<file path="config.mk">
export PLATFORM = asap7
export DESIGN_NAME = array_26_ctrl
export DESIGN_NICKNAME = d
export VERILOG_FILES = /design/src/rtl/array_26_pkg.sv /design/src/rtl/array_26_rsp_q.sv /design/src/rtl/array_26_ctrl.sv
export SDC_FILE = /design/constraint.sdc
export NUM_CORES = 1
export LEC_CHECK = 0
export BUFFER_PORTS_ARGS = -buffer_cell BUFx2_ASAP7_75t_R
export CAP_MARGIN = 20
export CORE_MARGIN = 1.5
export CORE_UTILIZATION = 54
export CORNER = WC
export CTS_CLUSTER_DIAMETER = 40
export DETAILED_ROUTE_END_ITERATION = 16
export PLACE_DENSITY = 0.87
export REMOVE_ABC_BUFFERS = 1
export SKIP_CTS_REPAIR_TIMING = 1
export SLEW_MARGIN = 10
export SYNTH_ARGS = -nofsm -noshare
export SYNTH_HDL_FRONTEND = slang
export SYNTH_SLANG_ARGS = --single-unit
</file>
<file path="constraint.sdc">
# times in ps, capacitances in fF
create_clock -name clock -period 998 [get_ports clock]
set_input_delay 49.9 -clock clock [delete_from_list [all_inputs] [get_ports clock]]
set_output_delay 49.9 -clock clock [all_outputs]
set_load 2 [all_outputs]
</file>
<file path="src/rtl/array_26_pkg.sv">
// Shared constants and types for the array_26 request front-end.
// Optional build macro: ARRAY_26_CTRL_INIT_EN (zero-fill sweep after reset).
package array_26_pkg;

    localparam int unsigned ADDR_W    = 12;
    localparam int unsigned LANES     = 16;
    localparam int unsigned LANE_W    = 7;
    localparam int unsigned DATA_W    = LANES * LANE_W;
    localparam int unsigned DEPTH     = 4096;
    localparam int unsigned RSP_DEPTH = 2;
    localparam int unsigned CNT_W     = $clog2(RSP_DEPTH + 1);

    typedef enum logic {
        StInit,
        StRun
    } init_state_e;

endpackage

</file>
<file path="src/rtl/array_26_rsp_q.sv">
// Small FIFO holding read responses so macro read data never has to be held.
module array_26_rsp_q #(
    parameter int unsigned Depth = 2,
    parameter int unsigned Width = 112,
    parameter int unsigned CntW  = $clog2(Depth + 1)
) (
    input  logic             clock,
    input  logic             reset,
    input  logic             push,
    input  logic [Width-1:0] wdata,
    input  logic             pop,
    output logic [Width-1:0] rdata,
    output logic             valid,
    output logic [CntW-1:0]  count
);

    localparam int unsigned PtrW = (Depth > 1) ? $clog2(Depth) : 1;

    logic [Width-1:0] mem_q [Depth];
    logic [PtrW-1:0]  wr_ptr_q, wr_ptr_d;
    logic [PtrW-1:0]  rd_ptr_q, rd_ptr_d;
    logic [CntW-1:0]  count_q, count_d;
    logic             do_push, do_pop;

    function automatic logic [PtrW-1:0] ptr_inc(input logic [PtrW-1:0] p);
        return (p == PtrW'(Depth - 1)) ? '0 : p + 1'b1;
    endfunction

    assign do_pop  = pop && (count_q != '0);
    assign do_push = push && ((count_q != CntW'(Depth)) || do_pop);

    // Pointer and occupancy next-state
    always_comb begin
        wr_ptr_d = wr_ptr_q;
        rd_ptr_d = rd_ptr_q;
        count_d  = count_q + CntW'(do_push) - CntW'(do_pop);
        if (do_push) begin
            wr_ptr_d = ptr_inc(wr_ptr_q);
        end
        if (do_pop) begin
            rd_ptr_d = ptr_inc(rd_ptr_q);
        end
    end

    // Control state with synchronous active-low reset
    always_ff @(posedge clock) begin
        if (!reset) begin
            wr_ptr_q <= '0;
            rd_ptr_q <= '0;
            count_q  <= '0;
        end else begin
            wr_ptr_q <= wr_ptr_d;
            rd_ptr_q <= rd_ptr_d;
            count_q  <= count_d;
        end
    end

    // Payload storage; contents are meaningless while the slot is empty
    always_ff @(posedge clock) begin
        if (do_push) begin
            mem_q[wr_ptr_q] <= wdata;
        end
    end

    assign rdata = mem_q[rd_ptr_q];
    assign valid = (count_q != '0);
    assign count = count_q;

endmodule

</file>
<file path="src/rtl/array_26_ctrl.sv">
// Request front-end for the 4096 x 112-bit lane-masked single-port array macro.
// Optional build macro: ARRAY_26_CTRL_INIT_EN adds a zero-fill sweep after reset.
module array_26_ctrl
    import array_26_pkg::*;
(
    input  logic              clock,
    input  logic              reset,
    input  logic              req_valid,
    output logic              req_ready,
    input  logic              req_write,
    input  logic [ADDR_W-1:0] req_addr,
    input  logic [LANES-1:0]  req_mask,
    input  logic [DATA_W-1:0] req_data,
    output logic              rsp_valid,
    input  logic              rsp_ready,
    output logic [DATA_W-1:0] rsp_data,
    output logic              init_done,
    output logic              mem_en,
    output logic              mem_wmode,
    output logic [ADDR_W-1:0] mem_addr,
    output logic [LANES-1:0]  mem_wmask,
    output logic [DATA_W-1:0] mem_wdata,
    input  logic [DATA_W-1:0] mem_rdata
);

    logic              rd_pending_q;
    logic              init_done_q, init_done_d;
    logic              fire, pop, q_valid;
    logic [CNT_W-1:0]  q_count;
    logic [CNT_W:0]    used;
    logic              sweeping;
    logic [ADDR_W-1:0] sweep_addr;

`ifdef ARRAY_26_CTRL_INIT_EN
    init_state_e       state_q, state_d;
    logic [ADDR_W-1:0] sweep_q, sweep_d;

    // Sweep one address per cycle, leave INIT after the last one is written
    always_comb begin
        state_d = state_q;
        sweep_d = sweep_q;
        if (state_q == StInit) begin
            sweep_d = sweep_q + 1'b1;
            if (sweep_q == ADDR_W'(DEPTH - 1)) begin
                state_d = StRun;
            end
        end
    end

    // Init FSM state; reset restarts the sweep at address 0
    always_ff @(posedge clock) begin
        if (!reset) begin
            state_q <= StInit;
            sweep_q <= '0;
        end else begin
            state_q <= state_d;
            sweep_q <= sweep_d;
        end
    end

    assign sweeping    = reset && (state_q == StInit);
    assign sweep_addr  = sweep_q;
    assign init_done_d = (state_d == StRun);
`else
    assign sweeping    = 1'b0;
    assign sweep_addr  = '0;
    assign init_done_d = 1'b1;
`endif

    // Outputs are forced idle while reset is low, even before the reset edge
    assign init_done = reset && init_done_q;
    assign rsp_valid = reset && q_valid;
    assign pop       = rsp_valid && rsp_ready;

    // Credits: queued + in-flight reads, minus the one leaving this cycle
    assign used      = {1'b0, q_count} + (CNT_W + 1)'(rd_pending_q) - (CNT_W + 1)'(pop);
    assign req_ready = init_done && (used < (CNT_W + 1)'(RSP_DEPTH));
    assign fire      = req_valid && req_ready;

    // Macro port drive: sweep during init, otherwise the accepted request
    always_comb begin
        mem_en    = 1'b0;
        mem_wmode = 1'b0;
        mem_addr  = '0;
        mem_wmask = '0;
        mem_wdata = '0;
        if (sweeping) begin
            mem_en    = 1'b1;
            mem_wmode = 1'b1;
            mem_addr  = sweep_addr;
            mem_wmask = '1;
        end else if (fire) begin
            mem_en    = 1'b1;
            mem_wmode = req_write;
            mem_addr  = req_addr;
            mem_wmask = req_write ? req_mask : '0;
            mem_wdata = req_data;
        end
    end

    // Read-in-flight flag and init_done register
    always_ff @(posedge clock) begin
        if (!reset) begin
            rd_pending_q <= 1'b0;
            init_done_q  <= 1'b0;
        end else begin
            rd_pending_q <= fire && !req_write;
            init_done_q  <= init_done_d;
        end
    end

    array_26_rsp_q #(
        .Depth (RSP_DEPTH),
        .Width (DATA_W),
        .CntW  (CNT_W)
    ) u_rsp_q (
        .clock (clock),
        .reset (reset),
        .push  (rd_pending_q),
        .wdata (mem_rdata),
        .pop   (pop),
        .rdata (rsp_data),
        .valid (q_valid),
        .count (q_count)
    );

endmodule
</file>
==> key figures, run 1 <==
Logic synthesis
  • Syn Inst Count: between 1k and 1.5k
  • Main combinational cell family by area after synthesis: simple AND/OR/NAND/NOR gates
  • YS warnings: 1
  • Cell variety after synth: 28
  • Adder-cell share of the synthesized area: 0%
  • Sequential area share after synthesis: 39.7%
  • Post-synthesis compound-gate area fraction: between 20% and 30%
  • Mean Syn Cell Area: roughly 0.12 um2
  • Synthesized flop and latch total: between 200 and 250
  • Post-synthesis cell area: between 150 and 200 um2
  • Post-synthesis xor/xnor area fraction: 0%
  • Simple-Gate Fraction of Synth Area: around 27%

Finish
  • # nets final: roughly 2.5k
  • # diodes: 0
  • Fill cell count: about 1.4k
  • Fin util: between 70% and 80%
  • Synth-to-Final Area Change: 37.4%
  • Fin cells: 2356
  • Share of cells above drive strength 1: between 60 and 70%
  • Commonest non-fill, non-tap cell in the layout: BUFx2
  • Register area: around 67 um2
  • Most frequent cells in the layout: BUFx2 (877), OA21x2 (231), INVx1 (230), DFFHQNx1 (229), NAND2x1 (227)
  • Multi-input logic area: ~81 um2

Worst setup path
  • Worst Path Required: roughly 950 ps
  • Reg2reg end: u_rsp_q.mem_q[1][41]$_DFFE_PP_
  • Setup slack, reg-to-reg: between 300 and 400 ps
  • Kind of critical path: flop to output port
  • RR Startpoint: u_rsp_q.wr_ptr_q$_SDFFE_PN0P_
  • Worst-path fanout max: about 110
  • Startpoint Class: flop
  • Crit path DAT: about 740 ps
  • Endpoint class of the critical path: output port
  • Worst r2r path cells: 5

STA
  • Fmax achieved: roughly 1300 MHz
  • # setup viols final: 0
  • Max Transition Viols Final: 0
  • Final Skew: 13.2 ps
  • Post-layout minimum cycle time: just under 800 ps
  • Worst Slack Setup Final: 208 ps
  • RSZ-0062 raised after global routing: false
  • Final Hold Vio Count: 0
  • Tcrit/Tclk final: 79.1%
  • Max-Slew Margin vs Limit: under 10%
  • Worst-Margin Slew: about 290 ps

Place
  • Setup WS pre-CTS: ~370 ps
  • Hpwl dp: ~3.7 mm
  • Placed cell count: 1961
  • Port bufs: between 500 and 600
  • GPL Wtd Cong: 0.745

Drt
  • Vias: ~15k
  • Final WL: approximately 5.4 mm
  • Antenna violation net count after detailed routing: 0
  • TritonRoute pass-1 iters: 4
  • M3 wire len: 2.53 mm
  • Top Layer Used: M7
  • Post-route M2 wirelength: around 1.6 mm
  • M4 wire length: 840 um
  • Via density: approximately 6.5
  • Detailed Route Iter0 Violations: roughly 230
  • Wire per inst: between 2 and 2.5 um
  • DR DRC count: 0

Job
  • Max Cap Violations: 0

Pwr
  • Pwr dens: 2930 nW/um2
  • Comb pwr share: between 30% and 40%
  • Sw Ratio: ~27%
  • Max IR drop VDD: ~1.0 mV
  • P_leak: ~3100 nW
  • Overall Power: between 0.0006 and 0.0007 W
  • Flop pwr share: between 40% and 50%
  • Clock network power share: between 20 and 25%
  • Net Switching: ~0.00018 W
  • Cell-internal power: around 0.0005 W

Hold path
  • Hold EP: u_rsp_q.mem_q[0][75]$_DFFE_PP_
  • Hold WC Path Type: input port to flop
  • Hold depth: 5
  • Worst hold start: mem_rdata[75]

Clock network
  • CTS Buf Count: 28
  • Htree depth: 1
  • Clock root buffer: BUFx4
  • CTS tree: done
  • Worst-Skew Late Latency: 145 ps
  • Clock transition at path regs: about 24 ps
  • Clock buffer depth: 3
  • CTS sink count: 231

Run status
  • Outcome: finished, final reports clean

Floorplan
  • IO Pins: roughly 510
  • Initial Util: a little over half
  • FP Rows: 65
  • Core area: ~310 um2
  • Die Y: slightly above 20 um
  • Die Wd: 20.7 um
  • DIE AREA: 430 um2

Global route
  • GRT Resource Usage Total: 12.8%
  • Gr ovfl total: 0
  • Largest net degree at the start of global routing: ~110
  • Vias in the first global route: around 13k
  • First-pass GRT wire length: 7.00 mm
[power by group through the flow]
stage / sequential (W) / clock (W) / combinational [W]
floorplan: 0.000305 / 0 / 0.000135
global placement: 0.000306 / 0 / 0.000181
detailed placement: 0.000306 / 0 / 0.000182
CTS: 0.000300 / 0.000166 / 0.000183
global route: 0.000303 / 0.000174 / 0.000226
finish: 0.000301 / 0.000167 / 0.000216
[state kept, by name, summed over array words and instances (netlist names), named ones only]
signal and count:
init_done_q 1, rd_pending_q 1, u_rsp_q.count 2, u_rsp_q.mem_q 224
u_rsp_q.rd_ptr_q 1, u_rsp_q.wr_ptr_q 1
[worst max-delay path, stage by stage (launching register included)]
cell,delay (ps)
DFFHQNx1,125
OA21x2,54
AO21x1,31
AND3x1,40
BUFx5,104
BUFx2,126
AND2x2,55
BUFx2,34
[worst max-delay path by stage]
stage	to	from	depth (start not counted)
detailed placement	mem_addr[9]	u_rsp_q.count[0]$_SDFF_PN0_	7
finish	mem_wdata[62]	u_rsp_q.count[0]$_SDFF_PN0_	7
CTS	mem_addr[9]	u_rsp_q.count[0]$_SDFF_PN0_	7
floorplan	rsp_data[0]	flop	1
global route	mem_addr[3]	u_rsp_q.count[0]$_SDFF_PN0_	7
global placement	mem_addr[9]	u_rsp_q.count[0]$_SDFF_PN0_	7
[area by class of cell]
type                       count  share of cell area [%]
multi-input combinational    845                    34.9
inverter                     230                    4.31
tap                          130                    1.62
sequential                   231                    28.9
clock buffer                  44                    2.75
timing repair buffer         876                    27.6
[cells in the mapped netlist]
master	count	area share (%)
AO31x2	1	0.14
BUFx4f	2	0.14
OR2x2	1	0.052
BUFx6f	6	0.52
OA211x2	1	0.069
OAI21x1	1	0.069
AOI21x1	1	0.069
NOR2x2	1	0.086
AND2x2	105	5.4
OR3x1	2	0.10
AOI211x1	1	0.10
OA31x2	1	0.13
BUFx12f	11	1.7
AND4x1	1	0.060
BUFx2	49	2.1
NAND2x1	227	12
AND2x4	39	3.3
BUFx3	29	1.5
AO21x1	36	1.9
DFFHQNx1	231	40
OA21x2	231	14
AND3x1	113	5.8
OR4x2	1	0.069
AO21x2	80	4.8
AND4x2	1	0.069
INVx1	230	5.9
BUFx5	8	0.55
NAND2x2	1	0.086
[cells by family after synthesis]
family          count (synthesis)
flops                         231
simple gates                  492
buf+inv                       335
compound gates                353
[routing by layer]
metal,vias up,GRT usage [%]
M7,-,0
M6,2,0
M5,2,7.68
M4,386,9.22
M3,1297,24.2
M2,7719,22.7
M1,5990,-
[per-stage QoR]
| step | hold WS (ps) | area [um2] | TNS [ps] |
|---|---|---|---|
| after CTS | -80.3 | 208 | 0 |
| after floorplan | 33.9 | 159 | -103842 |
| final | 9.61 | 233 | 0 |
| after global placement | 74.3 | 201 | 0 |
| after global routing | -0.117 | 233 | 0 |
| after detailed placement | 74.3 | 201 | 0 |
No activity file was read; power rests on OpenSTA's default activity.
==> run 2: changes to the inputs <==
Settings changed: CORE_UTILIZATION 54 to 51, PLACE_DENSITY 0.87 to 0.83.
Clock period 998 ps to 810 ps, I/O delays scaled along.
==> run 2 against run 1 <==
Sequential share of layout area decreased by 0.62 points. Power increased by 23%. Clock power increased by 21%. Register-to-register slack got worse by 130 ps. Global-route usage decreased by 0.50 points. Die area increased by 5.0%. Routed wire length increased by 1.4%. Combinational power increased by 25%. Clock skew increased by 0.22 ps. Clock-buffer cell count increased by 2. Critical path depth decreased by 1. Largest power group unchanged.
==> key figures, run 2 (synthesis gave the netlist of run 1 again) <==
Run status
  • Outcome: finished, final reports clean

Worst setup path
  • Reg2reg end: u_rsp_q.mem_q[1][21]$_DFFE_PP_
  • Worst Path Required: 770 ps (-179 ps)
  • Worst-path fanout max: 51 (-51%)
  • Startpoint Class: flop
  • Setup slack, reg-to-reg: 232 ps (-127 ps)
  • Endpoint class of the critical path: output port
  • Kind of critical path: flop to output port
  • Worst r2r path cells: 5 (unchanged)
  • RR Startpoint: u_rsp_q.wr_ptr_q$_SDFFE_PN0P_
  • Crit path DAT: 694 ps (-46 ps)

Hold path
  • Worst hold start: mem_rdata[111]
  • Hold depth: 5 (unchanged)
  • Hold WC Path Type: input port to flop
  • Hold EP: u_rsp_q.mem_q[0][111]$_DFFE_PP_

Finish
  • Fin cells: 2424 (+2.9%)
  • Synth-to-Final Area Change: 40.4%
  • Share of cells above drive strength 1: 63.3% (+1.1 points)
  • Most frequent cells in the layout: BUFx2 (937), OA21x2 (231), INVx1 (230), DFFHQNx1 (229), NAND2x1 (227)
  • Multi-input logic area: 81.4 um2 (unchanged)
  • Fill cell count: 1369 (-0.44%)
  • Top reg by flops: u_rsp_q.mem_q
  • Register area: 67.4 um2 (unchanged)
  • # nets final: 2530 (+2.5%)
  • Commonest non-fill, non-tap cell in the layout: BUFx2
  • Max FFs per register: 224 (unchanged)
  • # diodes: 0 (unchanged)

STA
  • Tcrit/Tclk final: between 90% and 100%
  • Final Hold Vio Count: 0 (unchanged)
  • # setup viols final: 0 (unchanged)
  • Max-Slew Margin vs Limit: 20.5% (+11 points)
  • Final Skew: 13.4 ps (+0.218 ps)
  • Worst-Margin Slew: 255 ps (-34.5 ps)
  • Fmax achieved: ~1400 MHz
  • Max Transition Viols Final: 0 (unchanged)
  • Final Hold Slack: 4.69 ps (-4.92 ps)
  • RSZ-0062 raised after global routing: false
  • Post-layout minimum cycle time: between 700 and 800 ps

Pwr
  • P_leak: 3210 nW (+2.3%)
  • Net Switching: 0.000228 W (+25%)
  • Cell-internal power: 0.000611 W (+23%)
  • Overall Power: 0.000842 W (+23%)
  • Sw Ratio: 27.1% (+0.35 points)
  • Max IR drop VDD: 1.60 mV (+54%)
  • Comb pwr share: 32.1% (+0.5 points)
  • Clock network power share: 24.0% (-0.4 points)
  • Flop pwr share: 43.9% (-0.2 points)
  • Pwr dens: 3530 nW/um2 (+21%)

Place
  • Placed cell count: 1970 (+0.46%)
  • Hpwl dp: 3.75 mm (+0.15%)
  • GPL Wtd Cong: 0.711 (-4.6%)
  • Port bufs: 513 (unchanged)

Drt
  • Antenna violation net count after detailed routing: 0 (unchanged)
  • Wire per inst: 2.28 um (-1.4%)
  • Final WL: 5.53 mm (+1.4%)
  • DR DRC count: 0 (unchanged)
  • M3 wire len: 2.64 mm (+4.2%)
  • TritonRoute pass-1 iters: 4 (unchanged)
  • Vias: 15.8k (+2.5%)
  • Post-route M2 wirelength: 1.59 mm (+1.8%)
  • M4 wire length: 813 um (-3.2%)
  • Via density: 6.51 (-0.36%)
  • Detailed Route Iter0 Violations: 229 (-1.7%)

Floorplan
  • IO Pins: 514 (unchanged)
  • Initial Util: 51.6% (-3.0 points)
  • FP Rows: 67 (+3.1%)
  • Die Y: 21.2 um (+2.5%)
  • Die Wd: 21.2 um (+2.5%)
  • Core area: 329 um2 (+5.9%)
  • DIE AREA: 451 um2 (+5.0%)

Clock network
  • CTS sink count: 231 (unchanged)
  • CTS tree: done
  • CTS Buf Count: 29 (+3.6%)
  • Clock root buffer: BUFx4
  • Clock transition at path regs: 24 ps (about the same)
  • Htree depth: 1 (unchanged)
  • Clock buffer depth: 3 (unchanged)
  • Worst-Skew Late Latency: 146 ps (about the same)

Global route
  • GRT Resource Usage Total: 12.3% (-0.50 points)
  • First-pass GRT wire length: 7.11 mm (+1.6%)
  • Largest net degree at the start of global routing: 102 (-3.8%)
  • Gr ovfl total: 0 (unchanged)
  • Vias in the first global route: 12.7k (+0.25%)

Job
  • Max Cap Violations: 0 (unchanged)
==> run 2: area by class of cell <==
| cell class | count | area share, % |
|---|---|---|
| multi-input cells | 845 | 34.1 |
| flip-flops and latches | 231 | 28.3 |
| well taps | 134 | 1.64 |
| repair buffers | 936 | 29.0 |
| inverters | 230 | 4.22 |
| clock buffers | 46 | 2.63 |
| clock inverters | 2 | 0.165 |
==> run 2: power groups by stage <==
| stage | Sequential [W] | Clock [W] | Combinational (W) |
|---|---|---|---|
| after floorplan | 0.000375 | 0 | 0.000166 |
| after global placement | 0.000376 | 0 | 0.000223 |
| after detailed placement | 0.000377 | 0 | 0.000225 |
| after CTS | 0.000369 | 0.000203 | 0.000226 |
| after global routing | 0.000373 | 0.000212 | 0.000282 |
| final | 0.000370 | 0.000202 | 0.000270 |
==> run 2: metrics by stage <==
stage / TNS, ps / worst slack [ps] / cell area [um2] / util (%)
after floorplan: -179177 / -670 / 159 / -
after global placement: 0 / 258 / 202 / 61.4
after detailed placement: 0 / 247 / 202 / 61.4
after CTS: 0 / 85.1 / 209 / 63.4
after global routing: 0 / 45.1 / 239 / 72.4
final: 0 / 75.3 / 239 / 72.4
==> run 2: how the worst max path moves through the flow <==
stage                                            from  slack (ps)              to  cells past startpoint
after floorplan                                  flop        -670     rsp_data[0]                      1
after global placement    u_rsp_q.count[0]$_SDFF_PN0_         258   mem_wdata[69]                      6
after detailed placement  u_rsp_q.count[0]$_SDFF_PN0_         247   mem_wdata[46]                      6
after CTS                 u_rsp_q.count[0]$_SDFF_PN0_          85    mem_wdata[4]                      6
after global routing      u_rsp_q.count[0]$_SDFF_PN0_          45  mem_wdata[111]                      6
final                     u_rsp_q.count[0]$_SDFF_PN0_          75  mem_wdata[111]                      6
==> run 2: critical path, cell delays in order (launching register included) <==
cell and delay (ps):
DFFHQNx1 124, OA21x2 54, AO21x1 33, AND3x1 135, BUFx6f 94, AND2x2 52
BUFx2 35
==> run 2: metal layers <==
metal | share of wire (%) | track usage (%)
M7 | 0 | 0
M2 | 29 | 22.8
M5 | 8.7 | 7.16
M3 | 48 | 23.4
M4 | 15 | 7.83
M6 | 0 | 0
==> run 3: changes to the inputs <==
Settings changed: ABC_AREA set to 1, CAP_MARGIN 20 to not set, CORE_UTILIZATION 51 to 52, TNS_END_PERCENT set to 30.
==> run 3 against run 2 <==
The flow now finishes with violations (negative hold slack). Utilization up 1.7 points. Sequential power up 5.9%. Synthesized cell count up 6.3%. Sequential share of layout area down 1.5 points. Routed wire length up 1.6%. Hold slack worse by 13 ps. Global-route usage down 0.53 points. Cell area up 5.4%. Synthesized area up 4.8%. Largest cell class unchanged. Fmax up 3.0%. Combinational power up 7%.
==> key figures, run 3 <==
Finish
  • Commonest non-fill, non-tap cell in the layout: BUFx2
  • Fill cell count: 1339 (-2.2%)
  • Most frequent cells in the layout: BUFx2 (959), INVx1 (271), DFFHQNx1 (229), AO21x1 (225), NOR2x1 (197)
  • Top reg by flops: u_rsp_q.mem_q
  • # diodes: 0 (unchanged)
  • Fin util: 74.1% (+1.7 points)
  • # nets final: 2644 (+4.5%)
  • Max FFs per register: 224 (unchanged)
  • Share of cells above drive strength 1: 47.3% (-16 points)
  • Synth-to-Final Area Change: 41.3%

Global route
  • First-pass GRT wire length: 7.05 mm (-0.91%)
  • Gr ovfl total: 0 (unchanged)
  • Vias in the first global route: 13.5k (+6.5%)
  • GRT Resource Usage Total: 11.8% (-0.53 points)
  • Largest net degree at the start of global routing: 68 (-33%)

Logic synthesis
  • Ys flop type: DFFHQNx1
  • Simple-Gate Fraction of Synth Area: 32.3% (+5.6 points)
  • Post-synthesis xor/xnor area fraction: 0% (unchanged)
  • Top-area cell type share of the netlist area: 37.9% (-1.8 points)
  • Post-synthesis compound-gate area fraction: 18.2% (-2.9 points)
  • Largest area contributor in the netlist: DFFHQNx1
  • Adder-cell share of the synthesized area: 0% (unchanged)
  • Synthesized flop and latch total: 231 (unchanged)
  • Mean Syn Cell Area: 0.119 um2 (-1.4%)
  • Post-synth top cells: INVx1 (274), DFFHQNx1 (231), AO21x1 (225), NOR2x1 (197), NAND2x1 (161)
  • Cell variety after synth: 20 (-29%)
  • FFs w/ async S/R, synth: 0% (unchanged)
  • Top post-synthesis cells by area: DFFHQNx1 (38%), NOR3x1 (13%), AO21x1 (11%), NOR2x1 (9.7%), NAND2x1 (7.9%)
  • Sequential area share after synthesis: 37.9% (-1.8 points)
  • Syn Inst Count: 1500 (+6.3%)
  • YS warnings: 1 (unchanged)
  • Main combinational cell family by area after synthesis: simple AND/OR/NAND/NOR gates
  • Post-synthesis cell area: 178 um2 (+4.8%)
  • Most frequent cell after synthesis: INVx1

Place
  • GPL Wtd Cong: 0.664 (-6.6%)
  • Hpwl dp: 3.76 mm (+0.38%)
  • Port bufs: 513 (unchanged)

STA
  • Final Hold Slack: -7.89 ps (-12.6 ps)
  • Final Skew: 11.5 ps (-1.95 ps)
  • RSZ-0062 raised after global routing: false
  • Fmax achieved: 1400 MHz (+3.0%)
  • Tcrit/Tclk final: 88.0% (-2.7 points)
  • Final Hold Vio Count: 2 (+2)
  • # setup viols final: 0 (unchanged)
  • Worst-Margin Slew: 235 ps (-19.5 ps)
  • Max-Slew Margin vs Limit: 26.6% (+6.1 points)
  • Max Transition Viols Final: 0 (unchanged)
  • Post-layout minimum cycle time: 713 ps (-21.6 ps)

Clock network
  • CTS sink count: 231 (unchanged)
  • Htree depth: 1 (unchanged)
  • Worst-Skew Late Latency: 141 ps (-5 ps)
  • CTS tree: done
  • CTS Buf Count: 27 (-6.9%)
  • Clock buffer depth: 3 (unchanged)
  • Clock root buffer: BUFx4
  • Clock transition at path regs: 24 ps (about the same)

Pwr
  • P_leak: 3080 nW (-4.0%)
  • Flop pwr share: 44.4% (+0.5 points)
  • Overall Power: 0.000884 W (+4.9%)
  • Comb pwr share: 32.7% (+0.6 points)
  • Pwr dens: 3510 nW/um2 (-0.49%)
  • Sw Ratio: 28.7% (+1.6 points)
  • Cell-internal power: 0.000627 W (+2.7%)
  • Clock network power share: 22.9% (-1.1 points)
  • Net Switching: 0.000254 W (+11%)
  • Max IR drop VDD: 1.46 mV (-8.5%)

Worst setup path
  • Crit path DAT: 673 ps (-22 ps)
  • Setup slack, reg-to-reg: 150 ps (-82 ps)
  • Kind of critical path: flop to output port
  • Worst Path Required: 770 ps (about the same)
  • CP startpoint: u_rsp_q.count[1]$_SDFF_PN0_
  • Endpoint class of the critical path: output port
  • RR Startpoint: u_rsp_q.count[0]$_SDFF_PN0_
  • Startpoint Class: flop
  • Worst-path fanout max: 30 (-41%)

Drt
  • TritonRoute pass-1 iters: 4 (unchanged)
  • Vias: 16.2k (+2.7%)
  • Wire per inst: 2.21 um (-3.1%)
  • Final WL: 5.61 mm (+1.6%)
  • Detailed Route Iter0 Violations: 317 (+38%)
  • Via density: 6.38 (-2.0%)
  • DR DRC count: 0 (unchanged)
  • Antenna violation net count after detailed routing: 0 (unchanged)

Floorplan
  • Initial Util: 52.5% (+0.89 points)
  • Die Y: 21.5 um (+1.2%)
  • IO Pins: 514 (unchanged)
  • Core area: 339 um2 (+3.0%)
  • DIE AREA: 462 um2 (+2.4%)
  • Die Wd: 21.5 um (+1.2%)
  • FP Rows: 68 (+1.5%)

Hold path
  • Worst hold start: req_write
  • Hold WC Path Type: input port to flop

Run status
  • Outcome: finished, violations left
  • Failing checks: negative hold slack

Job
  • Max Cap Violations: 0 (unchanged)
[run 3: cell count changes after synthesis, moves of 105 or more]
cell / delta
OA21x2: -118
NOR3x1: +142
AND2x2: -105
AO21x1: +189
NOR2x1: +197
AND3x1: -112
[run 3: power groups by stage]
stage / combinational [W] / sequential (W) / clock (W)
after floorplan: 0.000178 / 0.000396 / 0
after global placement: 0.000234 / 0.000398 / 0
after detailed placement: 0.000237 / 0.000398 / 0
after CTS: 0.000238 / 0.000390 / 0.000202
after global routing: 0.000302 / 0.000395 / 0.000212
final: 0.000289 / 0.000392 / 0.000202
[run 3: cell families (layout without fill, tap and decap cells)]
| family | after synthesis | in the layout |
|---|---|---|
| flip-flops | 231 | 231 |
| AND/OR/NAND/NOR | 535 | 535 |
| buffers and inverters | 387 | 1291 |
| AO/OA/AOI/OAI | 347 | 347 |
[run 3: path summary, 6_finish.rpt]
| check | endpoint | cells after the start |
|---|---|---|
| max | mem_wdata[102] | 7 |
| min reg2reg | u_rsp_q.rd_ptr_q$_SDFFE_PN0P_ | 1 |
| min | rd_pending_q$_SDFF_PN0_ | 2 |
| max reg2reg | u_rsp_q.mem_q[1][48]$_DFFE_PP_ | 9 |
[run 3: critical path, stage by stage (launching register included)]
cell and delay [ps]:
DFFHQNx1 96, AOI21x1 39, NAND2x1 48, OAI21x1 40
NAND3x2 92, BUFx5 119, NOR3x1 44, BUFx2 46
[run 3: per-stage QoR]
step | TNS [ps] | std cells | area (um2) | hold WS (ps) | setup slack (ps)
after floorplan | -284284 | 1388 | 169 | 24.5 | -760
after global placement | 0 | 2069 | 214 | 62.6 | 216
after detailed placement | 0 | 2069 | 214 | 62.8 | 205
after CTS | 0 | 2115 | 220 | -87.3 | 93.4
after global routing | 0 | 2540 | 251 | -13.5 | 63.1
final | 0 | 2540 | 251 | -7.89 | 96.9
[run 3: per-layer routing]
| metal | GRT usage (%) | wire length (um) | up-vias |
|---|---|---|---|
| M4 | 8.48 | 849 | 332 |
| M1 | - | - | 6425 |
| M3 | 22.0 | 2620 | 1225 |
| M5 | 6.66 | 497 | 6 |
| M7 | 0 | 0 | - |
| M6 | 0 | 0 | 2 |
| M2 | 21.6 | 1640 | 8223 |
[run 3: cell type report]
class	instances	area [um2]	share of cell area (%)
Clock inverter	1	0.0729	0.0290
Inverter	275	12.1	4.82
Clock buffer	45	6.39	2.54
Sequential cell	231	67.4	26.8
Multi-Input combinational cell	882	89.9	35.8
Tap cell	136	3.97	1.58
Timing Repair Buffer	970	71.5	28.5
